## config.mk

```make
export PLATFORM = asap7
export DESIGN_NAME = hash_resp_fifo
export DESIGN_NICKNAME = d
export VERILOG_FILES = /design/src/rtl/hash_resp_fifo.sv
export SDC_FILE = /design/constraint.sdc
export NUM_CORES = 1
export LEC_CHECK = 0
export ABC_AREA = 1
export BUFFER_PORTS_ARGS = -buffer_cell BUFx3_ASAP7_75t_R
export CELL_PAD_IN_SITES_DETAIL_PLACEMENT = 0
export CELL_PAD_IN_SITES_GLOBAL_PLACEMENT = 1
export CORE_UTILIZATION = 38
export CORNER = TC
export CTS_BUF_LIST = BUFx4_ASAP7_75t_R
export CTS_CLUSTER_SIZE = 40
export DETAILED_ROUTE_END_ITERATION = 10
export GPL_TIMING_DRIVEN = 0
export PLACE_DENSITY_LB_ADDON = 0.3
export SKIP_LAST_GASP = 1
export SYNTH_ARGS = -nofsm -noshare
export SYNTH_HDL_FRONTEND = slang
export SYNTH_SLANG_ARGS = --single-unit
```

## constraint.sdc

```tcl
# times in ps, capacitances in fF
create_clock -name clk -period 320 [get_ports clk]
set_input_delay 64 -clock clk [delete_from_list [all_inputs] [get_ports clk]]
set_output_delay 64 -clock clk [all_outputs]
set_load 2 [all_outputs]
```

## src/rtl/hash_resp_fifo.sv

```systemverilog
// hash_resp_fifo
//
// Response buffer between the hash table's packed response output and the
// host-side consumer. Words of {key_already_present, no_element_found,
// no_write_space, no_deletion_target, read_data} are accepted on a ready/valid
// handshake into a DEPTH-entry FIFO. Saturating counters track clean and
// flagged responses.
//
// Ports:
//   clk        single clock, rising edge
//   reset      asynchronous active-low reset
//   resp_i     packed response from the table
//   valid_i    resp_i valid
//   ready_o    FIFO can accept (no combinational path from ready_i)
//   data_o     head entry, same packing as resp_i
//   valid_o    head entry valid
//   ready_i    consumer accepts head
//   fill_o     current occupancy, 0..DEPTH
//   cnt_ok_o   accepted responses with all flags clear
//   cnt_err_o  accepted responses with any flag set
//   clear_i    synchronous clear of both counters (wins over counting)

module hash_resp_fifo #(
    parameter int unsigned DATA_WIDTH = 32,
    parameter int unsigned DEPTH      = 4,
    parameter int unsigned CNT_WIDTH  = 16
) (
    input  logic                       clk,
    input  logic                       reset,
    input  logic [DATA_WIDTH+3:0]      resp_i,
    input  logic                       valid_i,
    output logic                       ready_o,
    output logic [DATA_WIDTH+3:0]      data_o,
    output logic                       valid_o,
    input  logic                       ready_i,
    output logic [$clog2(DEPTH):0]     fill_o,
    output logic [CNT_WIDTH-1:0]       cnt_ok_o,
    output logic [CNT_WIDTH-1:0]       cnt_err_o,
    input  logic                       clear_i
);

    localparam int unsigned W  = DATA_WIDTH + 4;
    localparam int unsigned PW = $clog2(DEPTH);

    localparam logic [PW:0]          FullCount = DEPTH[PW:0];
    localparam logic [PW:0]          CountOne  = 1;
    localparam logic [PW-1:0]        PtrOne    = 1;
    localparam logic [CNT_WIDTH-1:0] CntOne    = 1;

    logic [W-1:0]         mem [DEPTH];
    logic [PW-1:0]        wr_ptr_q, wr_ptr_d;
    logic [PW-1:0]        rd_ptr_q, rd_ptr_d;
    logic [PW:0]          count_q, count_d;
    logic [CNT_WIDTH-1:0] cnt_ok_q, cnt_ok_d;
    logic [CNT_WIDTH-1:0] cnt_err_q, cnt_err_d;

    logic push;
    logic pop;
    logic flagged;

    // ready_o looks only at registered occupancy: a pop while full does not
    // open the FIFO until the following cycle.
    assign ready_o = (count_q != FullCount) && reset;
    assign valid_o = (count_q != '0);
    assign data_o  = mem[rd_ptr_q];
    assign fill_o  = count_q;
    assign cnt_ok_o  = cnt_ok_q;
    assign cnt_err_o = cnt_err_q;

    assign push    = valid_i && ready_o;
    assign pop     = valid_o && ready_i;
    assign flagged = |resp_i[W-1:DATA_WIDTH];

    always_comb begin
        // DEPTH is a power of two, so pointers wrap by natural overflow.
        wr_ptr_d = push ? wr_ptr_q + PtrOne : wr_ptr_q;
        rd_ptr_d = pop  ? rd_ptr_q + PtrOne : rd_ptr_q;

        count_d = count_q;
        unique case ({push, pop})
            2'b10:   count_d = count_q + CountOne;
            2'b01:   count_d = count_q - CountOne;
            default: count_d = count_q;
        endcase

        cnt_ok_d  = cnt_ok_q;
        cnt_err_d = cnt_err_q;
        if (clear_i) begin
            cnt_ok_d  = '0;
            cnt_err_d = '0;
        end else if (push) begin
            if (flagged) begin
                if (!(&cnt_err_q)) cnt_err_d = cnt_err_q + CntOne;
            end else begin
                if (!(&cnt_ok_q)) cnt_ok_d = cnt_ok_q + CntOne;
            end
        end
    end

    always_ff @(posedge clk or negedge reset) begin
        if (!reset) begin
            wr_ptr_q  <= '0;
            rd_ptr_q  <= '0;
            count_q   <= '0;
            cnt_ok_q  <= '0;
            cnt_err_q <= '0;
        end else begin
            wr_ptr_q  <= wr_ptr_d;
            rd_ptr_q  <= rd_ptr_d;
            count_q   <= count_d;
            cnt_ok_q  <= cnt_ok_d;
            cnt_err_q <= cnt_err_d;
        end
    end

    // Storage is not reset; its contents are unobservable while count is 0.
    always_ff @(posedge clk) begin
        if (push) mem[wr_ptr_q] <= resp_i;
    end

endmodule

```

==> results of run 1 <==
## flip-flops by register name (all words and copies together) (netlist names)
name,cells
rd_ptr_q,2
wr_ptr_q,2
cnt_err_o,16
mem,144
fill_o,3
cnt_ok_o,16
## timing repair
item                                    CTS  global route
endpoints found under the setup margin  182           157
setup buffers                             5             5
gates resized for setup                  45            11
hold buffers                              4            26
pin swaps                                 1             6
hold endpoints to repair                 34            70
gates cloned                              0             1
## path summary, 6_finish.rpt
kind	start	endpoint	slack, ps	cells past startpoint
max	rd_ptr_q[0]	data_o[10]	-42	6
min	resp_i[34]	mem[0][34]	6	2
max reg2reg	fill_o[1]	mem[1][11]	8	7
min reg2reg	mem[2][35]	mem[2][35]	70	2
max in group asynchronous	reset	cnt_err_o[7]	268	2
min in group asynchronous	reset	cnt_ok_o[13]	8	2
## cell usage in the layout, fill, tap and decap left out, types with 22 or more instances in the layout
| cell type | count |
|---|---|
| BUFx3 | 135 |
| DFFASRHQNx1 | 39 |
| BUFx2 | 38 |
| INVx1 | 49 |
| AO21x1 | 161 |
| NOR2x1 | 194 |
| BUFx12f | 22 |
| NAND2x1 | 106 |
| AO21x2 | 134 |
| TIEHIx1 | 39 |
| DFFHQNx1 | 144 |
| OAI21x1 | 23 |
## per-stage QoR
| stage | utilization, % | hold slack, ps | TNS (ps) |
|---|---|---|---|
| 2_1_floorplan | - | 42.8 | 0 |
| 3_3_place_gp | 42.8 | 70.3 | -7905 |
| 3_5_place_dp | 42.8 | 70.3 | -7926 |
| 4_1_cts | 44.4 | 0.619 | -1530 |
| 5_1_grt | 45.3 | 0.000999 | -1890 |
| 6_report | 45.3 | 6.30 | -1353 |
## power groups by stage
stage                     Clock [W]  Sequential [W]  Combinational [W]
after CTS                  0.000387         0.00136            0.00179
after global routing       0.000404         0.00138            0.00191
final                      0.000378         0.00136            0.00182
after detailed placement          0         0.00139            0.00172
after global placement            0         0.00139            0.00171
after floorplan                   0         0.00137            0.00135
## metal layers
metal | track usage, % | wire (um) | part of all wire (%)
M7 | 0 | 0 | 0
M6 | 0 | 0 | 0
M5 | 1.86 | 59 | 2.1
M4 | 2.64 | 181 | 6.5
M3 | 15.1 | 1320 | 47
M2 | 18.8 | 1220 | 44
## final cells by class
class / instances / area [um2]
buffer: 57 / 9.13
inverter: 53 / 2.49
timing repair inverter: 1 / 0.0875
sequential: 183 / 56.8
clock inverter: 14 / 1.88
fill: 1837 / 190
tie: 39 / 1.71
clock buffer: 18 / 1.84
multi-input combinational: 695 / 66.6
tap: 138 / 4.02
timing repair buffer: 152 / 13.2
## kinds of logic after synthesis
| logic type | after synthesis | share of synthesized area [%] |
|---|---|---|
| AO/OA/AOI/OAI | 340 | 24.7 |
| XOR/XNOR | 15 | 1.80 |
| buffers and inverters | 110 | 7.49 |
| flip-flops | 183 | 42.5 |
| other | 1 | 0.0328 |
| AND/OR/NAND/NOR | 340 | 23.4 |
==> flow_summary.json, run 1 <==
{
  "fin_crit_sh_pct": 113,
  "worst_slack_ps": -42.2,
  "cp_common_cell": "AO21x1",
  "clkPwrFrac_pct": 10.6,
  "layout_min_cycle_time_ps": 362,
  "postSynthCellCount": 989,
  "gp_congestion": 0.529,
  "drv_slew": 0,
  "design_area_um2": 158,
  "p_per_area_mw_per_mm2": 22500,
  "hold_violations": 0,
  "instances_no_fill": 1350,
  "synthMostInstantiatedCell": "NOR2x1",
  "globalRouteOverflowTotal": 0,
  "clk_latency_ps": 80,
  "routed_wl_um": 2780,
  "ys_seq_area_share_pct": 42.5,
  "setup_viol": 36,
  "cts-buffers-inserted": 17,
  "grt_pass1_vias": 8171,
  "clockBufferDepth": 2,
  "p_comb_share_pct": 51.2,
  "power_w": 0.00356,
  "start_util_pct": 38.3,
  "yosysUniqueCellTypes": 25,
  "io_buffer_count": 112,
  "cts_sinks": 183,
  "die_x_um": 20.7,
  "synth.avg_cell_area_um2": 0.135,
  "place_inst": 1277,
  "grt_setup_unrepaired": "yes",
  "crit_path_end_kind": "primary output",
  "routedWlPerCell_um": 2.06,
  "slew_headroom_pct": 57.7,
  "crit_required_ps": 256,
  "maxCapViolCount": 0,
  "grt_pass1_wl_um": 4270,
  "status": "finished with violations",
  "violations": "negative setup slack",
  "final_layout_size_suffix_gt1_share_pct": 34.3,
  "fp.coreArea_um2": 348,
  "synth_largest_area_cell": "DFFHQNx1",
  "tightest_slew_ps": 135,
  "cts_tree": "done",
  "seq_power_share_pct": 38.2,
  "synthesis.area_um2": 133,
  "avgViaCountPerCell": 6.56,
  "ant_nets": 0,
  "pre_cts_ws_ps": -56.3,
  "synth_ff_type": "DFFHQNx1",
  "root_buffer": "BUFx4",
  "drc": 0,
  "vias": 8851,
  "hold_class": "input pin to flop",
  "ys_warn_count": 1,
  "synth_common_cells": "194 x NOR2x1, 161 x AO21x1, 144 x DFFHQNx1",
  "ys_ff_latch": 183,
  "switchingPower_w": 0.00123,
  "critPathBufInv": 3,
  "cts_max_level": 4,
  "synth_top_area_share_pct": 31.5,
  "path_cells": "BUFx6f -> BUFx12f -> AO21x1 -> AO21x1 -> NAND2x1 -> BUFx3",
  "max_freq_mhz": 2760,
  "cpPeakStageDelay_ps": 79,
  "initialDrtViolationCount": 181,
  "io_pins": 114,
  "dieArea_um2": 430,
  "crit_type": "flop to primary output",
  "fin_skew_ps": 6.65,
  "grt_use_total_pct": 7.85,
  "die_h_um": 20.7,
  "worst_ep_arrival_time_ps": 298,
  "placed_area_um2": 149,
  "cp_slowest_cell": "DFFASRHQNx1",
  "num-nets-final": 1240,
  "path_delay_family": "flip-flops",
  "areaGrowthSynthToFinish_pct": 18.2,
  "peakVddDrop_v": 0.00507,
  "hpwl_um": 1950,
  "grt_max_degree": 41,
  "async_flop_share_pct": 21.3,
  "rows": 69,
  "clk_pin_slew_ps": 35,
  "ys_top_cells_by_area": "DFFHQNx1 31%, NOR2x1 13%, DFFASRHQNx1 11%, AO21x1 11%, AO21x2 10%",
  "power_leakage_nw": 134,
  "n_antenna_cell": 0,
  "start_kind": "flop",
  "dr.pass1.iters": 4,
  "p_int_w": 0.00232,
  "cp_max_fo": 10,
  "switching_share_pct": 34.6
}
No activity file was read; power rests on OpenSTA's default activity.
==> run 2: changes to the inputs <==
--- a/config.mk
+++ b/config.mk
@@ -9,7 +9,7 @@
 export BUFFER_PORTS_ARGS = -buffer_cell BUFx3_ASAP7_75t_R
 export CELL_PAD_IN_SITES_DETAIL_PLACEMENT = 0
 export CELL_PAD_IN_SITES_GLOBAL_PLACEMENT = 1
-export CORE_UTILIZATION = 38
+export CORE_UTILIZATION = 49
 export CORNER = TC
 export CTS_BUF_LIST = BUFx4_ASAP7_75t_R
 export CTS_CLUSTER_SIZE = 40
==> run 2 against run 1 <==
Against the previous run:
- first-iteration DRC count down 14%
- clock power up 12%
- sequential power about the same
- global-route usage up 1.5 points
- fmax up 1.9%
- the flow still finishes with violations (negative setup slack)
- highest routed layer unchanged
- clock skew up 0.55 ps
- register-to-register slack better by 8 ps
==> flow_summary.json, run 2 (synthesis results as in run 1) <==
{
  "seqCellArea_um2": 56.8,
  "hold_class": "input pin to flop",
  "vias": 8925,
  "clkPwrFrac_pct": 11.8,
  "hold_violations": 0,
  "die_h_um": 18.5,
  "path_cells": "INVx2 -> BUFx6f -> AO21x1 -> AO21x1 -> NAND2x1 -> BUFx3",
  "routedWlPerCell_um": 1.98,
  "fin_skew_ps": 7.19,
  "areaGrowthSynthToFinish_pct": 17.7,
  "hold_depth": 2,
  "layout_min_cycle_time_ps": 356,
  "die_x_um": 18.5,
  "p_comb_share_pct": 50.3,
  "routed_wl_um": 2620,
  "grt_use_total_pct": 9.33,
  "route.m4.wl_um": 223,
  "fp.coreArea_um2": 267,
  "cts_max_level": 4,
  "switching_share_pct": 35.1,
  "wl_m2_um": 1050,
  "grt_setup_unrepaired": "yes",
  "p_int_w": 0.00233,
  "switchingPower_w": 0.00126,
  "cts_sinks": 183,
  "crit_cells": 6,
  "violations": "negative setup slack",
  "finalSetupTns_ps": -1109,
  "top_layer": "M5",
  "layout_commonest_cell": "NOR2x1",
  "drv_slew": 0,
  "final_layout_size_suffix_gt1_share_pct": 33.7,
  "peakVddDrop_v": 0.0109,
  "fin_crit_sh_pct": 111,
  "grt_pass1_wl_um": 4120,
  "power_leakage_nw": 134,
  "fin_util_pct": 58.9,
  "multi_input_area_um2": 66.6,
  "slew_headroom_pct": 57.5,
  "worst_slack_ps": -35.6,
  "start_util_pct": 50.0,
  "largest_register_ffs": 144,
  "grt_max_degree": 41,
  "globalRouteOverflowTotal": 0,
  "root_buffer": "BUFx4",
  "grt_pass1_vias": 8384,
  "ff2ff_path_depth": 8,
  "setup_viol": 36,
  "avgViaCountPerCell": 6.75,
  "clockBufferDepth": 2,
  "path_delay_family": "flip-flops",
  "cp_common_cell": "AO21x1",
  "initialDrtViolationCount": 155,
  "crit_type": "flop to primary output",
  "maxCapViolCount": 0,
  "top_register": "mem",
  "cts-buffers-inserted": 17,
  "clk_pin_slew_ps": 34,
  "status": "finished with violations",
  "ant_nets": 0,
  "cts_tree": "done",
  "rows": 60,
  "drc": 0,
  "crit_required_ps": 256,
  "critPathBufInv": 3,
  "cp_max_fo": 10,
  "cp_slowest_cell": "DFFASRHQNx1",
  "n_antenna_cell": 0,
  "worst_ep_arrival_time_ps": 292,
  "max_freq_mhz": 2810,
  "p_per_area_mw_per_mm2": 22800,
  "clk_latency_ps": 81,
  "start_kind": "flop",
  "fill_cells": 1485,
  "final_cell_mix": "194 x NOR2x1, 161 x AO21x1, 144 x DFFHQNx1",
  "wl_m3_um": 1290,
  "cpPeakStageDelay_ps": 74,
  "tightest_slew_ps": 136,
  "hpwl_um": 1820,
  "dr.pass1.iters": 4,
  "io_buffer_count": 112,
  "crit_path_end_kind": "primary output",
  "num-nets-final": 1230,
  "dieArea_um2": 342,
  "io_pins": 114,
  "gp_congestion": 0.533,
  "seq_power_share_pct": 37.9
}
==> run 2: power groups by stage <==
stage / sequential (W) / combinational [W] / clock (W)
finish: 0.00136 / 0.00180 / 0.000424
global route: 0.00137 / 0.00189 / 0.000446
floorplan: 0.00137 / 0.00135 / 0
global placement: 0.00139 / 0.00170 / 0
CTS: 0.00136 / 0.00180 / 0.000428
detailed placement: 0.00139 / 0.00171 / 0
==> run 2: timing repair <==
item,in CTS,in global routing
endpoints found under the hold margin,24,51
gates resized for setup,48,3
pin swaps,3,6
setup endpoints to repair,171,142
setup buffers,7,7
hold buffers,1,16
==> run 2: metrics by stage <==
stage	instances	setup WS (ps)	total power [W]	cell area [um2]	hold WS, ps
final	1322	-35.6	0.00358	157	4.73
after global routing	1322	-49.0	0.00371	157	0.0483
after CTS	1299	-37.8	0.00358	155	0.0899
after detailed placement	1259	-56.9	0.00310	148	70.5
after global placement	1259	-50.0	0.00309	148	70.1
after floorplan	1027	30.7	0.00272	135	42.8
==> run 2: final timing paths <==
path                             start           to  slack, ps
min reg2reg                  mem[2][1]    mem[2][1]         70
max in group asynchronous        reset  wr_ptr_q[1]        268
min in group asynchronous        reset  cnt_ok_o[9]         10
min                         resp_i[22]   mem[2][22]          5
max                        rd_ptr_q[0]   data_o[30]        -36
max reg2reg                cnt_ok_o[0]  cnt_ok_o[1]         16
==> run 2: cell type report <==
class | count | area share (%)
clock buffers | 17 | 1.10
repair buffers | 143 | 7.95
inverters | 53 | 1.57
clock inverters | 15 | 1.78
plain buffers | 57 | 5.73
flip-flops and latches | 183 | 36.1
well taps | 120 | 2.23
tie cells | 39 | 1.09
multi-input cells | 695 | 42.4
==> run 2: routing by layer <==
| layer | global-route usage (%) | vias to the layer above |
|---|---|---|
| M1 | - | 3593 |
| M2 | 21.6 | 4865 |
| M3 | 19.0 | 397 |
| M4 | 3.05 | 70 |
| M5 | 1.86 | 0 |
| M6 | 0 | 0 |
| M7 | 0 | - |
==> run 3: changes to the inputs <==
--- a/config.mk
+++ b/config.mk
@@ -12,10 +12,12 @@
 export CORE_UTILIZATION = 49
 export CORNER = TC
 export CTS_BUF_LIST = BUFx4_ASAP7_75t_R
+export CTS_CLUSTER_DIAMETER = 5
 export CTS_CLUSTER_SIZE = 40
 export DETAILED_ROUTE_END_ITERATION = 10
 export GPL_TIMING_DRIVEN = 0
-export PLACE_DENSITY_LB_ADDON = 0.3
+export PLACE_DENSITY = 0.82
+export SETUP_SLACK_MARGIN = 20.0
 export SKIP_LAST_GASP = 1
 export SYNTH_ARGS = -nofsm -noshare
 export SYNTH_HDL_FRONTEND = slang
==> run 3 against run 2 <==
Against the previous run:
- the run still ends with negative setup slack unresolved
- worst setup slack got worse by 7.3 ps
- clock skew decreased by 0.76 ps
- via count increased by 0.59%
- clock power decreased by 11%
- combinational power about the same
- power decreased by 1.4%
- critical endpoint is now data_o[24]
==> flow_summary.json, run 3 (synthesis results as in run 1) <==
{
  "avgViaCountPerCell": 6.76,
  "gp_congestion": 0.539,
  "place_inst": 1259,
  "grt_max_degree": 41,
  "die_h_um": 18.5,
  "worst_ep_arrival_time_ps": 299,
  "areaGrowthSynthToFinish_pct": 17.5,
  "n_antenna_cell": 0,
  "grt_pass1_wl_um": 4260,
  "fill_cells": 1540,
  "clk_pin_slew_ps": 32,
  "wl_m3_um": 1330,
  "grt_use_total_pct": 9.63,
  "routed_wl_um": 2700,
  "p_per_area_mw_per_mm2": 22500,
  "cp-startpoint": "rd_ptr_q[0]",
  "power_leakage_nw": 135,
  "globalRouteOverflowTotal": 0,
  "cts_max_level": 4,
  "route.m4.wl_um": 216,
  "crit_required_ps": 256,
  "grt_pass1_vias": 8445,
  "io_buffer_count": 112,
  "fp.coreArea_um2": 267,
  "largest_register_ffs": 144,
  "cp_max_fo": 10,
  "start_kind": "flop",
  "start_util_pct": 50.0,
  "grt_setup_unrepaired": "yes",
  "hold_violations": 0,
  "final_layout_size_suffix_gt1_share_pct": 34.4,
  "wl_m2_um": 1090,
  "drv_slew": 0,
  "cts-buffers-inserted": 17,
  "rrSetupSlack_ps": 26,
  "crit_path_end_kind": "primary output",
  "cts_sinks": 183,
  "ff2ff_path_depth": 10,
  "max_freq_mhz": 2760,
  "endpoint": "data_o[24]",
  "worst_slack_ps": -42.9,
  "io_pins": 114,
  "hold_class": "input pin to flop",
  "slew_headroom_pct": 59.7,
  "r2r_end": "cnt_err_o[13]",
  "power_w": 0.00353,
  "final_cell_mix": "193 x NOR2x1, 161 x AO21x1, 144 x DFFHQNx1",
  "clockBufferDepth": 2,
  "dr.pass1.iters": 2,
  "root_buffer": "BUFx4",
  "initialDrtViolationCount": 163,
  "cts_tree": "done",
  "top_register": "mem",
  "hold_ws_ps": 5.46,
  "clk_latency_ps": 79,
  "rows": 60,
  "die_x_um": 18.5,
  "dieArea_um2": 342,
  "layout_commonest_cell": "NOR2x1",
  "tightest_slew_ps": 129,
  "hpwl_um": 1870,
  "routedWlPerCell_um": 2.03,
  "fin_crit_sh_pct": 113,
  "ant_nets": 0,
  "layout_min_cycle_time_ps": 363,
  "fin_skew_ps": 6.43,
  "instances_no_fill": 1328,
  "setup_viol": 36,
  "crit_type": "flop to primary output",
  "finalSetupTns_ps": -1418,
  "drc": 0,
  "num-nets-final": 1236,
  "rr_startpoint": "fill_o[1]",
  "peakVddDrop_v": 0.0106,
  "violations": "negative setup slack",
  "vias": 8978,
  "status": "finished with violations",
  "maxCapViolCount": 0
}
==> run 3: changes by cell type in the layout (fill, tap and decap cells not counted), moves of 3 or more <==
cell,change
BUFx12f,-4
INVx8,-3
INVx3,+3
INVx6,-3
BUFx4f,+8
BUFx6f,+6
INVx4,+4
BUFx2,-4
==> run 3: how the worst min path moves through the flow <==
| stage | start | end | slack [ps] | cells past startpoint |
|---|---|---|---|---|
| final | resp_i[31] | mem[0][31] | 5 | 2 |
| after global routing | resp_i[1] | mem[2][1] | 0.3 | 2 |
| after CTS | resp_i[0] | mem[2][0] | 3 | 2 |
| after detailed placement | mem[2][0] | mem[2][0] | 71 | 2 |
| after global placement | mem[1][0] | mem[1][0] | 70 | 2 |
| after floorplan | reset | cnt_err_o[0] | 43 | 0 |
==> run 3: repair_timing <==
action | in CTS | in global routing
setup buffers | 15 | 8
hold buffers | 1 | 9
hold endpoints to repair | 5 | 22
gates resized for setup | 39 | 23
pin swaps | 5 | 10
cloned | 3 | 1
endpoints found under the setup margin | 209 | 130
==> run 3: area by class of cell <==
class	instances	area, um2	area share, %
inverter	53	2.45	1.56
sequential	183	56.8	36.2
multi-input combinational	696	67.1	42.8
clock buffer	18	1.84	1.17
clock inverter	14	1.65	1.05
tie	39	1.71	1.09
tap	120	3.50	2.23
buffer	57	8.78	5.60
timing repair buffer	147	13.0	8.29
timing repair inverter	1	0.0437	0.0279
==> run 3: critical path, stage by stage, from the launching register on <==
cell and delay [ps]:
DFFASRHQNx1 81, INVx3 26, BUFx6f 28, AO21x1 24
AO21x1 25, NAND2x1 14, BUFx3 20
==> run 3: metrics by stage <==
stage / setup slack, ps / instance area, um2 / util (%)
floorplan: 30.7 / 135 / -
global placement: -57.6 / 148 / 55.6
detailed placement: -59.4 / 148 / 55.6
CTS: -44.8 / 155 / 57.9
global route: -56.4 / 157 / 58.8
finish: -42.9 / 157 / 58.8
==> run 3: layer usage <==
layer / GRT usage (%) / up-vias / part of all wire (%)
M4: 2.75 / 65 / 8.0
M7: 0 / - / 0
M2: 22.7 / 4901 / 40
M5: 1.87 / 0 / 2.2
M3: 19.6 / 407 / 49
M6: 0 / 0 / 0
M1: - / 3605 / -
==> run 3: report_power, final <==
| group | total, W | internal, W | switching [W] |
|---|---|---|---|
| Clock | 0.000379 | 0.000124 | 0.000256 |
| Sequential | 0.00136 | 0.00116 | 0.000203 |
| Combinational | 0.00179 | 0.00103 | 0.000765 |
